--- config.mk ---
export PLATFORM = asap7
export DESIGN_NAME = bitrev_stream_ctrl
export DESIGN_NICKNAME = d
export VERILOG_FILES = /design/src/rtl/fntt_pkg.sv /design/src/rtl/bitrev_bank.sv /design/src/rtl/bitrev_stream_ctrl.sv
export SDC_FILE = /design/constraint.sdc
export NUM_CORES = 1
export LEC_CHECK = 0
export ABC_AREA = 1
export BUFFER_PORTS_ARGS = -buffer_cell BUFx2_ASAP7_75t_R
export CORE_ASPECT_RATIO = 0.5
export CORE_MARGIN = 1.5
export CORE_UTILIZATION = 28
export CORNER = WC
export CTS_BUF_LIST = BUFx4_ASAP7_75t_R BUFx8_ASAP7_75t_R
export DETAILED_ROUTE_END_ITERATION = 8
export GPL_ROUTABILITY_DRIVEN = 1
export PLACE_DENSITY = 0.44
export SLEW_MARGIN = 5
export SYNTH_ARGS = -nofsm -noshare
export SYNTH_HDL_FRONTEND = slang
export SYNTH_SLANG_ARGS = --single-unit
--- constraint.sdc ---
# times in ps, capacitances in fF
create_clock -name clk -period 395 [get_ports clk]
set_input_delay 39.5 -clock clk [delete_from_list [all_inputs] [get_ports clk]]
set_output_delay 39.5 -clock clk [all_outputs]
set_load 0.5 [all_outputs]
--- src/rtl/fntt_pkg.sv ---
// Shared FNTT definitions: default frame geometry, the index bit-reverse helper
// and the bank-select/count pointer used by the bit-reverse stream controller.
package fntt_pkg;

    localparam int unsigned N_DEFAULT  = 8;
    localparam int unsigned DW_DEFAULT = 8;

    // Widest index the shared bitrev helper and pointer counts support
    localparam int unsigned IDX_MAXW = 16;
    localparam int unsigned IDX_SELW = $clog2(IDX_MAXW);

    typedef struct packed {
        logic                bank;
        logic [IDX_MAXW-1:0] cnt;
    } bank_ptr_t;

    // Reverse the low w bits of idx; bits at and above w come back as zero
    function automatic logic [IDX_MAXW-1:0] bitrev(input logic [IDX_MAXW-1:0] idx,
                                                   input int unsigned        w);
        logic [IDX_MAXW-1:0] r;
        r = '0;
        for (int unsigned b = 0; b < IDX_MAXW; b++) begin
            if (b < w) begin
                r[IDX_SELW'(w - 1 - b)] = idx[IDX_SELW'(b)];
            end
        end
        return r;
    endfunction

endpackage

--- src/rtl/bitrev_bank.sv ---
// One N x DW frame buffer bank: synchronous write port, combinational read port.
// Contents are intentionally not reset.
module bitrev_bank #(
    parameter int unsigned  N     = 8,
    parameter int unsigned  DW    = 8,
    localparam int unsigned LOG2N = $clog2(N)
) (
    input  logic             clk,
    input  logic             we,
    input  logic [LOG2N-1:0] waddr,
    input  logic [DW-1:0]    wdata,
    input  logic [LOG2N-1:0] raddr,
    output logic [DW-1:0]    rdata
);

    logic [DW-1:0] mem [N];

    always_ff @(posedge clk) begin
        if (we) begin
            mem[waddr] <= wdata;
        end
    end

    assign rdata = mem[raddr];

endmodule

--- src/rtl/bitrev_stream_ctrl.sv ---
// Streaming bit-reverse permutation buffer: natural-order frames in, bit-reversed out.
// Define BITREV_PINGPONG_EN for two ping-pong banks; otherwise a single bank is used.
module bitrev_stream_ctrl
    import fntt_pkg::*;
#(
    parameter int unsigned  N     = N_DEFAULT,
    parameter int unsigned  DW    = DW_DEFAULT,
    localparam int unsigned LOG2N = $clog2(N)
) (
    input  logic          clk,
    input  logic          rst_n,
    input  logic          s_valid,
    output logic          s_ready,
    input  logic [DW-1:0] s_data,
    output logic          m_valid,
    input  logic          m_ready,
    output logic [DW-1:0] m_data,
    output logic          m_last
);

`ifdef BITREV_PINGPONG_EN
    localparam int unsigned NBANK = 2;
`else
    localparam int unsigned NBANK = 1;
`endif
    localparam logic [IDX_MAXW-1:0] LAST_IDX = IDX_MAXW'(N - 1);

    bank_ptr_t        wptr_q, wptr_d;
    bank_ptr_t        rptr_q, rptr_d;
    logic [NBANK-1:0] full_q, full_d;
    logic [NBANK-1:0] wsel, rsel, bank_we;
    logic [DW-1:0]    bank_rdata [NBANK];
    logic [DW-1:0]    rd_word;
    logic [LOG2N-1:0] wr_addr, rd_addr;
    logic             wbank_full, rbank_full;
    logic             wr_fire, rd_fire, wr_wrap, rd_wrap;

    assign wr_addr = LOG2N'(wptr_q.cnt);
    assign rd_addr = LOG2N'(bitrev(rptr_q.cnt, LOG2N));

    // Per-bank select, write enable, full-flag update and storage
    for (genvar g = 0; g < NBANK; g++) begin : g_bank
        assign wsel[g]    = (wptr_q.bank == 1'(g));
        assign rsel[g]    = (rptr_q.bank == 1'(g));
        assign bank_we[g] = wr_fire & wsel[g];
        assign full_d[g]  = (wr_fire & wr_wrap & wsel[g])
                          | (full_q[g] & ~(rd_fire & rd_wrap & rsel[g]));

        bitrev_bank #(
            .N  (N),
            .DW (DW)
        ) u_bank (
            .clk   (clk),
            .we    (bank_we[g]),
            .waddr (wr_addr),
            .wdata (s_data),
            .raddr (rd_addr),
            .rdata (bank_rdata[g])
        );
    end

    assign wbank_full = |(full_q & wsel);
    assign rbank_full = |(full_q & rsel);

`ifdef BITREV_PINGPONG_EN
    assign rd_word = rptr_q.bank ? bank_rdata[1] : bank_rdata[0];
`else
    assign rd_word = bank_rdata[0];
`endif

    // Handshake outputs depend on registered pointers and flags only
    assign s_ready = ~wbank_full;
    assign m_valid = rbank_full;
    assign m_data  = m_valid ? rd_word : '0;
    assign wr_wrap = (wptr_q.cnt == LAST_IDX);
    assign rd_wrap = (rptr_q.cnt == LAST_IDX);
    assign m_last  = m_valid & rd_wrap;
    assign wr_fire = s_valid & s_ready;
    assign rd_fire = m_valid & m_ready;

    // Pointer next state; the bank bit only advances in the ping-pong build
    always_comb begin
        wptr_d = wptr_q;
        rptr_d = rptr_q;
        if (wr_fire) begin
            if (wr_wrap) begin
                wptr_d.cnt = '0;
`ifdef BITREV_PINGPONG_EN
                wptr_d.bank = ~wptr_q.bank;
`endif
            end else begin
                wptr_d.cnt = wptr_q.cnt + IDX_MAXW'(1);
            end
        end
        if (rd_fire) begin
            if (rd_wrap) begin
                rptr_d.cnt = '0;
`ifdef BITREV_PINGPONG_EN
                rptr_d.bank = ~rptr_q.bank;
`endif
            end else begin
                rptr_d.cnt = rptr_q.cnt + IDX_MAXW'(1);
            end
        end
    end

    always_ff @(posedge clk or negedge rst_n) begin
        if (!rst_n) begin
            wptr_q <= '0;
            rptr_q <= '0;
            full_q <= '0;
        end else begin
            wptr_q <= wptr_d;
            rptr_q <= rptr_d;
            full_q <= full_d;
        end
    end

endmodule
==> flow_summary.json, run 1 <==
{
  "groute.usage.overall_pct": 5.018,
  "h-tree-depth": 3,
  "startpoint_type": "register",
  "r2r_setup_slack_ps": 2,
  "fin_skew_ps": 4.411,
  "placed_cell_area_um2": 77.30,
  "rsz0062_at_grt": "true",
  "grt_pass1_wl_um": 2288,
  "wl_m2_um": 707,
  "drc": 0,
  "drv_slew": 0,
  "yosysWarningCount": 1,
  "finalSetupViolations": 9,
  "route.m3.wl_um": 706,
  "gr-total-overflow": 0,
  "start_util_pct": 28.73,
  "num_vias": 4670,
  "ioPinCount": 23,
  "worst-path-buf-inv": 3,
  "clkTransAtPathRegs_ps": 27,
  "wl_m4_um": 59,
  "drive_gt1_share_pct": 26.00,
  "pre_cts_ws_ps": -1.777,
  "synth_area_per_cell_um2": 0.1395,
  "cts.path.max_buffers": 2,
  "crit_chain": "BUFx3 -> BUFx6f -> NAND2x2 -> NAND2x1 -> AO21x1 -> OA21x2 -> AOI21x1 -> BUFx3",
  "hp-class": "in -> async",
  "placement_rows": 41,
  "io_buffers": 22,
  "vias_per_cell": 6.587,
  "dieWidth_um": 25.70,
  "p_leak_nw": 901.0,
  "yosysUniqueCellTypes": 29,
  "hold_violations": 0,
  "wl_per_cell_um": 2.133,
  "arrival_ps": 414,
  "worst_r2r_endpoint": "rptr_q[15]",
  "r2r-start": "rd_addr[0]",
  "wl_um": 1512,
  "yosysSeqAreaShare_pct": 43.21,
  "end_kind": "output pin",
  "grt_max_degree": 34,
  "power_mw": 1.194,
  "yosys_register_bits": 97,
  "clock-sinks": 97,
  "peakVddDrop_v": 0.003636,
  "slew-limit-headroom_pct": 28.65,
  "die_area_um2": 368.8,
  "nets": 634,
  "numCtsBuffers": 9,
  "clock_latency_ps": 82,
  "cts_root_buffer": "BUFx8",
  "cp_data_required_time_ps": 356,
  "area_growth_syn_to_layout_pct": 16.57,
  "fin_ws_ps": -58.72,
  "core-area_um2": 251.1,
  "path_max_fanout": 3,
  "worst_slew_pin_slew_ps": 228.3,
  "synthTopCellsByArea": "DFFHQNx1 26%, DFFASRHQNx1 17%, NOR2x1 12%, AO21x1 11%, AOI21x1 7.1%",
  "syn_inst": 517,
  "crit_slowest_cell": "DFFASRHQNx1",
  "fmax_mhz": 2204,
  "gp_congestion": 0.5123,
  "design_area_um2": 84.10,
  "drtAntennaViolNets": 0,
  "drv_cap": 0,
  "antenna_cells": 0,
  "reg2regPathDepth": 6,
  "status": "finished, violations left",
  "netlist_area_um2": 72.14,
  "first_global_vias": 4298,
  "path_common_cell": "BUFx3",
  "crit_type": "reg -> out",
  "max_stage_delay_ps": 116,
  "dp_hpwl_um": 993.9,
  "firstDrtPassIters": 3,
  "violations": "setup timing",
  "path_delay_family": "flip-flops",
  "fin_crit_ps": 453.7,
  "drt_iter0_drc": 108,
  "yosys.area.top_type": "DFFHQNx1",
  "period_share_pct": 114.9,
  "cts_tree": "built",
  "fin_setup_tns_ps": -468.9,
  "dieHeight_um": 14.35,
  "pwr_density_cell_mw_per_mm2": 14200,
  "synth_top_area_share_pct": 25.87
}
[layout by cell type (no fill, tap or decap), types with 5 or more instances in the layout]
master / n
NOR2x1: 96
AO21x1: 93
DFFHQNx1: 64
BUFx2: 47
AOI21x1: 44
DFFASRHQNx1: 33
TIEHIx1: 33
NAND2x1: 27
INVx1: 24
BUFx3: 20
XOR2x2: 18
AND3x1: 16
OAI21x1: 13
BUFx6f: 13
AND2x2: 12
BUFx8: 10
NOR3x1: 8
NAND2x2: 6
NOR2x2: 6
AO21x2: 6
NAND3x1: 5
[what timing repair did]
action                                  4_1_cts  5_1_grt
endpoints found under the setup margin       10       37
hold buffers                                  1        0
resized for setup                            24       15
setup buffers                                13       17
endpoints found under the hold margin         1        0
pin swaps                                     6       19
cloned                                        1        3
[cells in the mapped netlist]
| master | n |
|---|---|
| DFFHQNx1 | 64 |
| TIEHIx1 | 1 |
| XOR2x2 | 18 |
| AND3x1 | 18 |
| OA21x2 | 3 |
| AND2x4 | 1 |
| BUFx3 | 5 |
| INVx1 | 28 |
| XNOR2x2 | 2 |
| OR4x1 | 1 |
| BUFx6f | 6 |
| AO21x2 | 6 |
| AND4x1 | 3 |
| AND2x2 | 12 |
| BUFx2 | 8 |
| OAI21x1 | 13 |
| NOR2x1 | 98 |
| NAND2x2 | 3 |
| AO21x1 | 93 |
| NOR2x2 | 3 |
| AOI21x1 | 44 |
| NAND2x1 | 30 |
| AOI22x1 | 1 |
| BUFx4f | 4 |
| BUFx12f | 2 |
| OR3x1 | 3 |
| DFFASRHQNx1 | 33 |
| NOR3x1 | 8 |
| NAND3x1 | 6 |
[metrics by stage]
step	instances	utilization, %	hold WS [ps]
global placement	658	30.79	86.39
detailed placement	658	30.79	87.03
floorplan	549	-	11.25
global route	709	33.50	3.942
CTS	689	32.51	3.342
finish	709	33.50	2.737
[registers in the layout, indices dropped and copies added (netlist names)]
signal and flops:
full_q 1, g_bank.u_bank.mem 64, rd_addr 3, rptr_q 13, wptr_q 16
[cell type report]
type	instances	area, um2
tie cells	33	1.443
multi-input cells	367	37.51
flip-flops and latches	97	31.17
well taps	82	2.391
clock buffers	11	1.852
repair buffers	86	8.048
clock inverters	5	0.3791
inverters	28	1.298
fillers	1236	167.0
[how the worst max path moves through the flow]
stage	start	slack, ps	end	cells past startpoint
2_1_floorplan	full_q	13	g_bank[0].u_bank.mem[3][5]	8
3_3_place_gp	rd_addr[0]	-3	m_data[3]	7
3_5_place_dp	rd_addr[0]	-2	m_data[5]	7
4_1_cts	rd_addr[0]	-69	m_data[2]	7
5_1_grt	rd_addr[0]	-81	m_data[7]	8
6_report	rd_addr[0]	-59	m_data[7]	8
[where the power goes]
group / leakage (nW) / switching [mW] / internal, mW
Sequential: 283 / 0.0833 / 0.401
Clock: 40.3 / 0.0815 / 0.0750
Combinational: 577 / 0.261 / 0.291
[routing by layer]
metal	share of wire, %	track usage (%)
M4	3.9	1.685
M2	47	11.65
M6	0	0
M7	0	0
M3	47	9.615
M5	2.5	1.599
[cells by family (layout without fill, tap and decap cells)]
kind of cell           count (synthesis)  in the layout  share of synthesized area (%)
flip-flops                            97             97                          43.21
AO/OA/AOI/OAI                        160            160                          21.97
XOR/XNOR                              20             20                          4.446
buffers and inverters                 53            130                          5.699
AND/OR/NAND/NOR                      186            187                          24.62
other                                  1             33                        0.06063
Power figures use the tool's default switching activity.
==> inputs of run 2 (changes only) <==
- CORE_UTILIZATION: 28 -> 40
- PLACE_DENSITY: 0.44 -> 0.57
==> run 2 against run 1 <==
The run still ends with setup timing unresolved. Die area decreased by 25%. Wire length decreased by 9.9%. Clock-buffer cell count decreased by 2. Utilization increased by 14 points. Non-clock buffer count decreased by 5. Register-to-register slack improved by 8 ps. Clock power decreased by 16%. Final area decreased by 1.6%. Sequential power about the same.
==> flow_summary.json, run 2 (synthesis gave the netlist of run 1 again) <==
{
  "top_regs": "g_bank.u_bank.mem (64), wptr_q (16), rptr_q (13)",
  "die_area_um2": 274.8,
  "core-area_um2": 174.0,
  "groute.usage.overall_pct": 6.337,
  "path_max_fanout": 4,
  "start_util_pct": 41.46,
  "cts_root_buffer": "BUFx4",
  "path_common_cell": "BUFx3",
  "p_int_mw": 0.7107,
  "dp_hpwl_um": 920.6,
  "rsz0062_at_grt": "true",
  "dieHeight_um": 12.50,
  "fmax_mhz": 2099,
  "pwr-share-clk_pct": 11.6,
  "drv_cap": 0,
  "cts_tree": "built",
  "p_seq_share_pct": 42.5,
  "wl_um": 1362,
  "arrival_ps": 437,
  "firstDrtPassIters": 4,
  "gr-total-overflow": 0,
  "vias_per_cell": 6.687,
  "p_leak_nw": 865.4,
  "nets": 628,
  "whs_ps": 7.189,
  "area_growth_syn_to_layout_pct": 14.65,
  "ioPinCount": 23,
  "swShare_pct": 37.39,
  "status": "finished, violations left",
  "fin_crit_ps": 476.5,
  "hold_violations": 0,
  "num_vias": 4607,
  "dieWidth_um": 21.99,
  "drive_gt1_share_pct": 25.60,
  "power.switching_mw": 0.4250,
  "hp-class": "in -> reg",
  "cp_data_required_time_ps": 356,
  "violations": "setup timing",
  "crit_chain": "BUFx3 -> BUFx6f -> NAND2x2 -> NAND2x1 -> AO21x1 -> OA21x2 -> AOI21x1 -> BUFx3",
  "slew-limit-headroom_pct": 39.37,
  "fin_skew_ps": 8.729,
  "p_comb_share_pct": 45.9,
  "pwr_density_cell_mw_per_mm2": 13740,
  "period_share_pct": 120.6,
  "gp_congestion": 0.5322,
  "startpoint_type": "register",
  "r2r_setup_slack_ps": 11,
  "drc": 0,
  "wl_per_cell_um": 1.977,
  "antenna_cells": 0,
  "regMostFlops": "g_bank.u_bank.mem",
  "crit_type": "reg -> out",
  "placement_rows": 34,
  "max_stage_delay_ps": 119,
  "peakVddDrop_v": 0.004221,
  "drtAntennaViolNets": 0,
  "numCtsBuffers": 9,
  "largest_reg_flops": 64,
  "io_buffers": 22,
  "layout_common_cells": "96 x NOR2x1, 93 x AO21x1, 64 x DFFHQNx1, 52 x BUFx2, 44 x AOI21x1",
  "clock-sinks": 97,
  "fin_ws_ps": -81.48,
  "end_kind": "output pin",
  "drt_iter0_drc": 84,
  "clock_latency_ps": 99,
  "fin_cells": 689,
  "final_common_cell": "NOR2x1",
  "cts.path.max_buffers": 2,
  "drv_slew": 0,
  "fin_setup_tns_ps": -655.2,
  "finalSetupViolations": 9,
  "h-tree-depth": 3,
  "worst_slew_pin_slew_ps": 194.0,
  "grt_pass1_wl_um": 2193,
  "dp_cells": 641,
  "first_global_vias": 4291,
  "clkTransAtPathRegs_ps": 52,
  "grt_max_degree": 28,
  "crit_slowest_cell": "DFFASRHQNx1"
}
## run 2: worst max-delay path: cells and delay by family, from the launching register on
| kind | cells | cell delay, ps |
|---|---|---|
| and+or+nand+nor | 2 | 28 |
| DFF | 1 | 119 |
| AOI/OAI and AO/OA | 3 | 86 |
| buffers and inverters | 3 | 104 |
## run 2: per-layer routing
metal	vias up	routed length (um)	track usage (%)
M7	-	0	0
M6	0	0	0
M5	0	25	1.239
M4	19	76	2.157
M3	135	606	11.79
M2	2584	654	15.64
M1	1869	-	-
## run 2: final timing paths
| kind | cells past startpoint | from | to |
|---|---|---|---|
| hold reg to reg | 1 | rptr_q[9] | rptr_q[9] |
| max in group asynchronous | 4 | rst_n | rptr_q[15] |
| setup / recovery | 8 | rd_addr[0] | m_data[7] |
| min in group asynchronous | 3 | rst_n | rptr_q[4] |
| setup reg to reg | 7 | rd_addr[1] | rptr_q[15] |
| hold / removal | 3 | s_data[7] | g_bank[0].u_bank.mem[2][7] |
## run 2: timing repair
item                                    4_1_cts  5_1_grt
gates resized for setup                      33       10
pin swaps                                     9        5
endpoints found under the setup margin        9       30
setup buffers                                11        4
hold buffers                                 14        0
gates cloned                                  3        0
hold endpoints to repair                    100        0
## run 2: stage by stage
step	power, mW	worst slack [ps]	utilization, %	cell area (um2)
after floorplan	0.8875	13.22	-	73.54
after global placement	0.9577	0.6296	44.08	76.69
after detailed placement	0.9591	2.348	44.08	76.69
after CTS	1.135	-88.27	47.22	82.16
after global routing	1.187	-104.1	47.54	82.71
final	1.137	-81.48	47.54	82.71
## run 2: final cells by class
| type | instances | area (um2) |
|---|---|---|
| Fill cell | 929 | 91.29 |
| Multi-Input combinational cell | 366 | 37.30 |
| Sequential cell | 97 | 31.17 |
| Timing Repair Buffer | 81 | 7.232 |
| Tap cell | 68 | 1.983 |
| Tie cell | 33 | 1.443 |
| Clock inverter | 7 | 1.341 |
| Inverter | 28 | 1.327 |
| Clock buffer | 9 | 0.9185 |
## run 2: power groups by stage
stage          sequential, mW  combinational (mW)  clock [mW]
2_1_floorplan           0.484               0.403           0
3_3_place_gp            0.495               0.462           0
3_5_place_dp            0.495               0.464           0
4_1_cts                 0.484               0.515       0.136
5_1_grt                 0.492               0.552       0.143
6_report                0.484               0.521       0.132
==> inputs of run 3 (changes only) <==
- REMOVE_ABC_BUFFERS: unset -> 1
==> run 3 against run 2 <==
Final area shrank 1.2%. Sequential cell count is the same. Utilization shrank 0.57 points. Largest cell class unchanged. Sequential share of layout area grew 0.46 points. Critical path depth shrank 2. Wire length shrank 3.8%. The run still ends with setup timing unresolved. Register-to-register slack gained 5 ps. Critical endpoint is now m_data[1].
==> flow_summary.json, run 3 (synthesis gave the netlist of run 1 again) <==
{
  "cts_tree": "built",
  "grt_max_degree": 33,
  "end_kind": "output pin",
  "grt_util_m2_pct": 14.53,
  "path_max_fanout": 31,
  "finalSetupViolations": 9,
  "arrival_ps": 435,
  "p_int_mw": 0.6960,
  "worst-path-buf-inv": 2,
  "gr-max-usage-layer": "M2",
  "wl_um": 1310,
  "vias_per_cell": 6.658,
  "startpoint_type": "register",
  "drtAntennaViolNets": 0,
  "crit_slowest_cell": "DFFASRHQNx1",
  "pwr_density_cell_mw_per_mm2": 13610,
  "drt_iter0_drc": 83,
  "p_comb_share_pct": 44.3,
  "grt.m3_usage_pct": 11.72,
  "fin_cells": 684,
  "peakVddDrop_v": 0.003907,
  "drive_gt1_share_pct": 24.03,
  "io_buffers": 22,
  "rsz0062_at_grt": "true",
  "gp_congestion": 0.5462,
  "dieHeight_um": 12.50,
  "swShare_pct": 37.35,
  "power.switching_mw": 0.4155,
  "max_stage_delay_ps": 124,
  "clock-sinks": 97,
  "wl_per_cell_um": 1.915,
  "multi_input_area_um2": 37.19,
  "ioPinCount": 23,
  "drv_cap": 0,
  "drv_slew": 0,
  "top_regs": "g_bank.u_bank.mem (64), wptr_q (16), rptr_q (13)",
  "crit_chain": "BUFx10 -> AO21x1 -> AOI21x1 -> OAI21x1 -> AOI21x1 -> BUFx3",
  "slew-limit-headroom_pct": 29.88,
  "core-area_um2": 174.0,
  "firstDrtPassIters": 2,
  "fin_skew_ps": 10.57,
  "fmax_mhz": 2109,
  "layout_common_cells": "96 x NOR2x1, 93 x AO21x1, 64 x DFFHQNx1, 48 x BUFx2, 44 x AOI21x1",
  "dieWidth_um": 21.99,
  "drc": 0,
  "pre_cts_ws_ps": 3.283,
  "p_leak_nw": 854.7,
  "pwr-share-clk_pct": 12.2,
  "fin_crit_ps": 474.3,
  "design_area_um2": 81.72,
  "cts_root_buffer": "BUFx4",
  "hp-class": "in -> reg",
  "die_area_um2": 274.8,
  "fin_ws_ps": -79.27,
  "final_util_pct": 46.97,
  "status": "finished, violations left",
  "gr-total-overflow": 0,
  "use_m4_pct": 1.734,
  "largest_reg_flops": 64,
  "area_growth_syn_to_layout_pct": 13.28,
  "start_util_pct": 41.46,
  "h-tree-depth": 3,
  "clock_latency_ps": 102,
  "ff_latch_area_um2": 31.17,
  "path_common_cell": "AOI21x1",
  "period_share_pct": 120.1,
  "crit_type": "reg -> out",
  "p_seq_share_pct": 43.5,
  "dp_hpwl_um": 862.6,
  "path_delay_family": "flip-flops",
  "violations": "setup timing",
  "dp_cells": 643,
  "worst_slew_pin_slew_ps": 224.4,
  "cp_data_required_time_ps": 356,
  "groute.usage.overall_pct": 6.017,
  "num_vias": 4554,
  "fill_cells": 917,
  "first_global_vias": 4212,
  "hold_violations": 0,
  "placed_cell_area_um2": 76.85,
  "placement_rows": 34,
  "grt_pass1_wl_um": 2095,
  "regMostFlops": "g_bank.u_bank.mem",
  "numCtsBuffers": 9,
  "cts.path.max_buffers": 2,
  "clkTransAtPathRegs_ps": 53,
  "antenna_cells": 0,
  "nets": 623,
  "whs_ps": 5.824,
  "final_common_cell": "NOR2x1",
  "r2r_setup_slack_ps": 16
}
run 3: cell types whose count changed in the layout (fill, tap and decap cells not counted), moves of 3 or more:
cell and delta:
BUFx2 -4, INVx6 +4, BUFx3 +3, INVx2 -3
run 3: power by group through the flow:
stage / Clock (mW) / Sequential (mW) / Combinational, mW
after global placement: 0 / 0.496 / 0.461
after floorplan: 0 / 0.507 / 0.363
final: 0.136 / 0.484 / 0.493
after detailed placement: 0 / 0.495 / 0.464
after global routing: 0.146 / 0.492 / 0.522
after CTS: 0.139 / 0.484 / 0.492
run 3: routing by layer:
metal / part of all wire, % / routed length (um)
M4: 4.0 / 52
M7: 0 / 0
M6: 0 / 0
M3: 47 / 613
M2: 47 / 618
M5: 2.0 / 26
run 3: area by class of cell:
class	instances	area share, %
multi-input cells	367	45.51
flip-flops and latches	97	38.14
repair buffers	75	7.957
well taps	68	2.426
tie cells	33	1.766
inverters	28	1.588
clock inverters	7	1.481
clock buffers	9	1.124
run 3: tightest hold or removal path, cell delays in order:
cell and delay (ps):
BUFx2 23, BUFx2 38, AO21x1 36
run 3: repair_timing:
action                                 CTS  global route
hold buffers                            14             1
setup buffers                            6             3
cloned                                   0             1
resized for setup                       26             4
pin swaps                                9             5
setup endpoints to repair               13            13
endpoints found under the hold margin  100             1
run 3: per-stage QoR:
stage | total power, mW | setup TNS, ps
6_report | 1.112 | -675.6
3_3_place_gp | 0.9572 | 0
2_1_floorplan | 0.8703 | -10690
3_5_place_dp | 0.9587 | 0
4_1_cts | 1.115 | -717.9
5_1_grt | 1.160 | -876.5
run 3: final timing paths:
check                      startpoint                         end  depth (start not counted)
setup / recovery           rd_addr[0]                   m_data[1]                          6
hold / removal              s_data[6]  g_bank[0].u_bank.mem[6][6]                          3
setup reg to reg           rd_addr[0]                   rptr_q[9]                          7
hold reg to reg             rptr_q[5]                   rptr_q[5]                          1
max in group asynchronous       rst_n                  rptr_q[12]                          4
min in group asynchronous       rst_n                  rptr_q[10]                          3
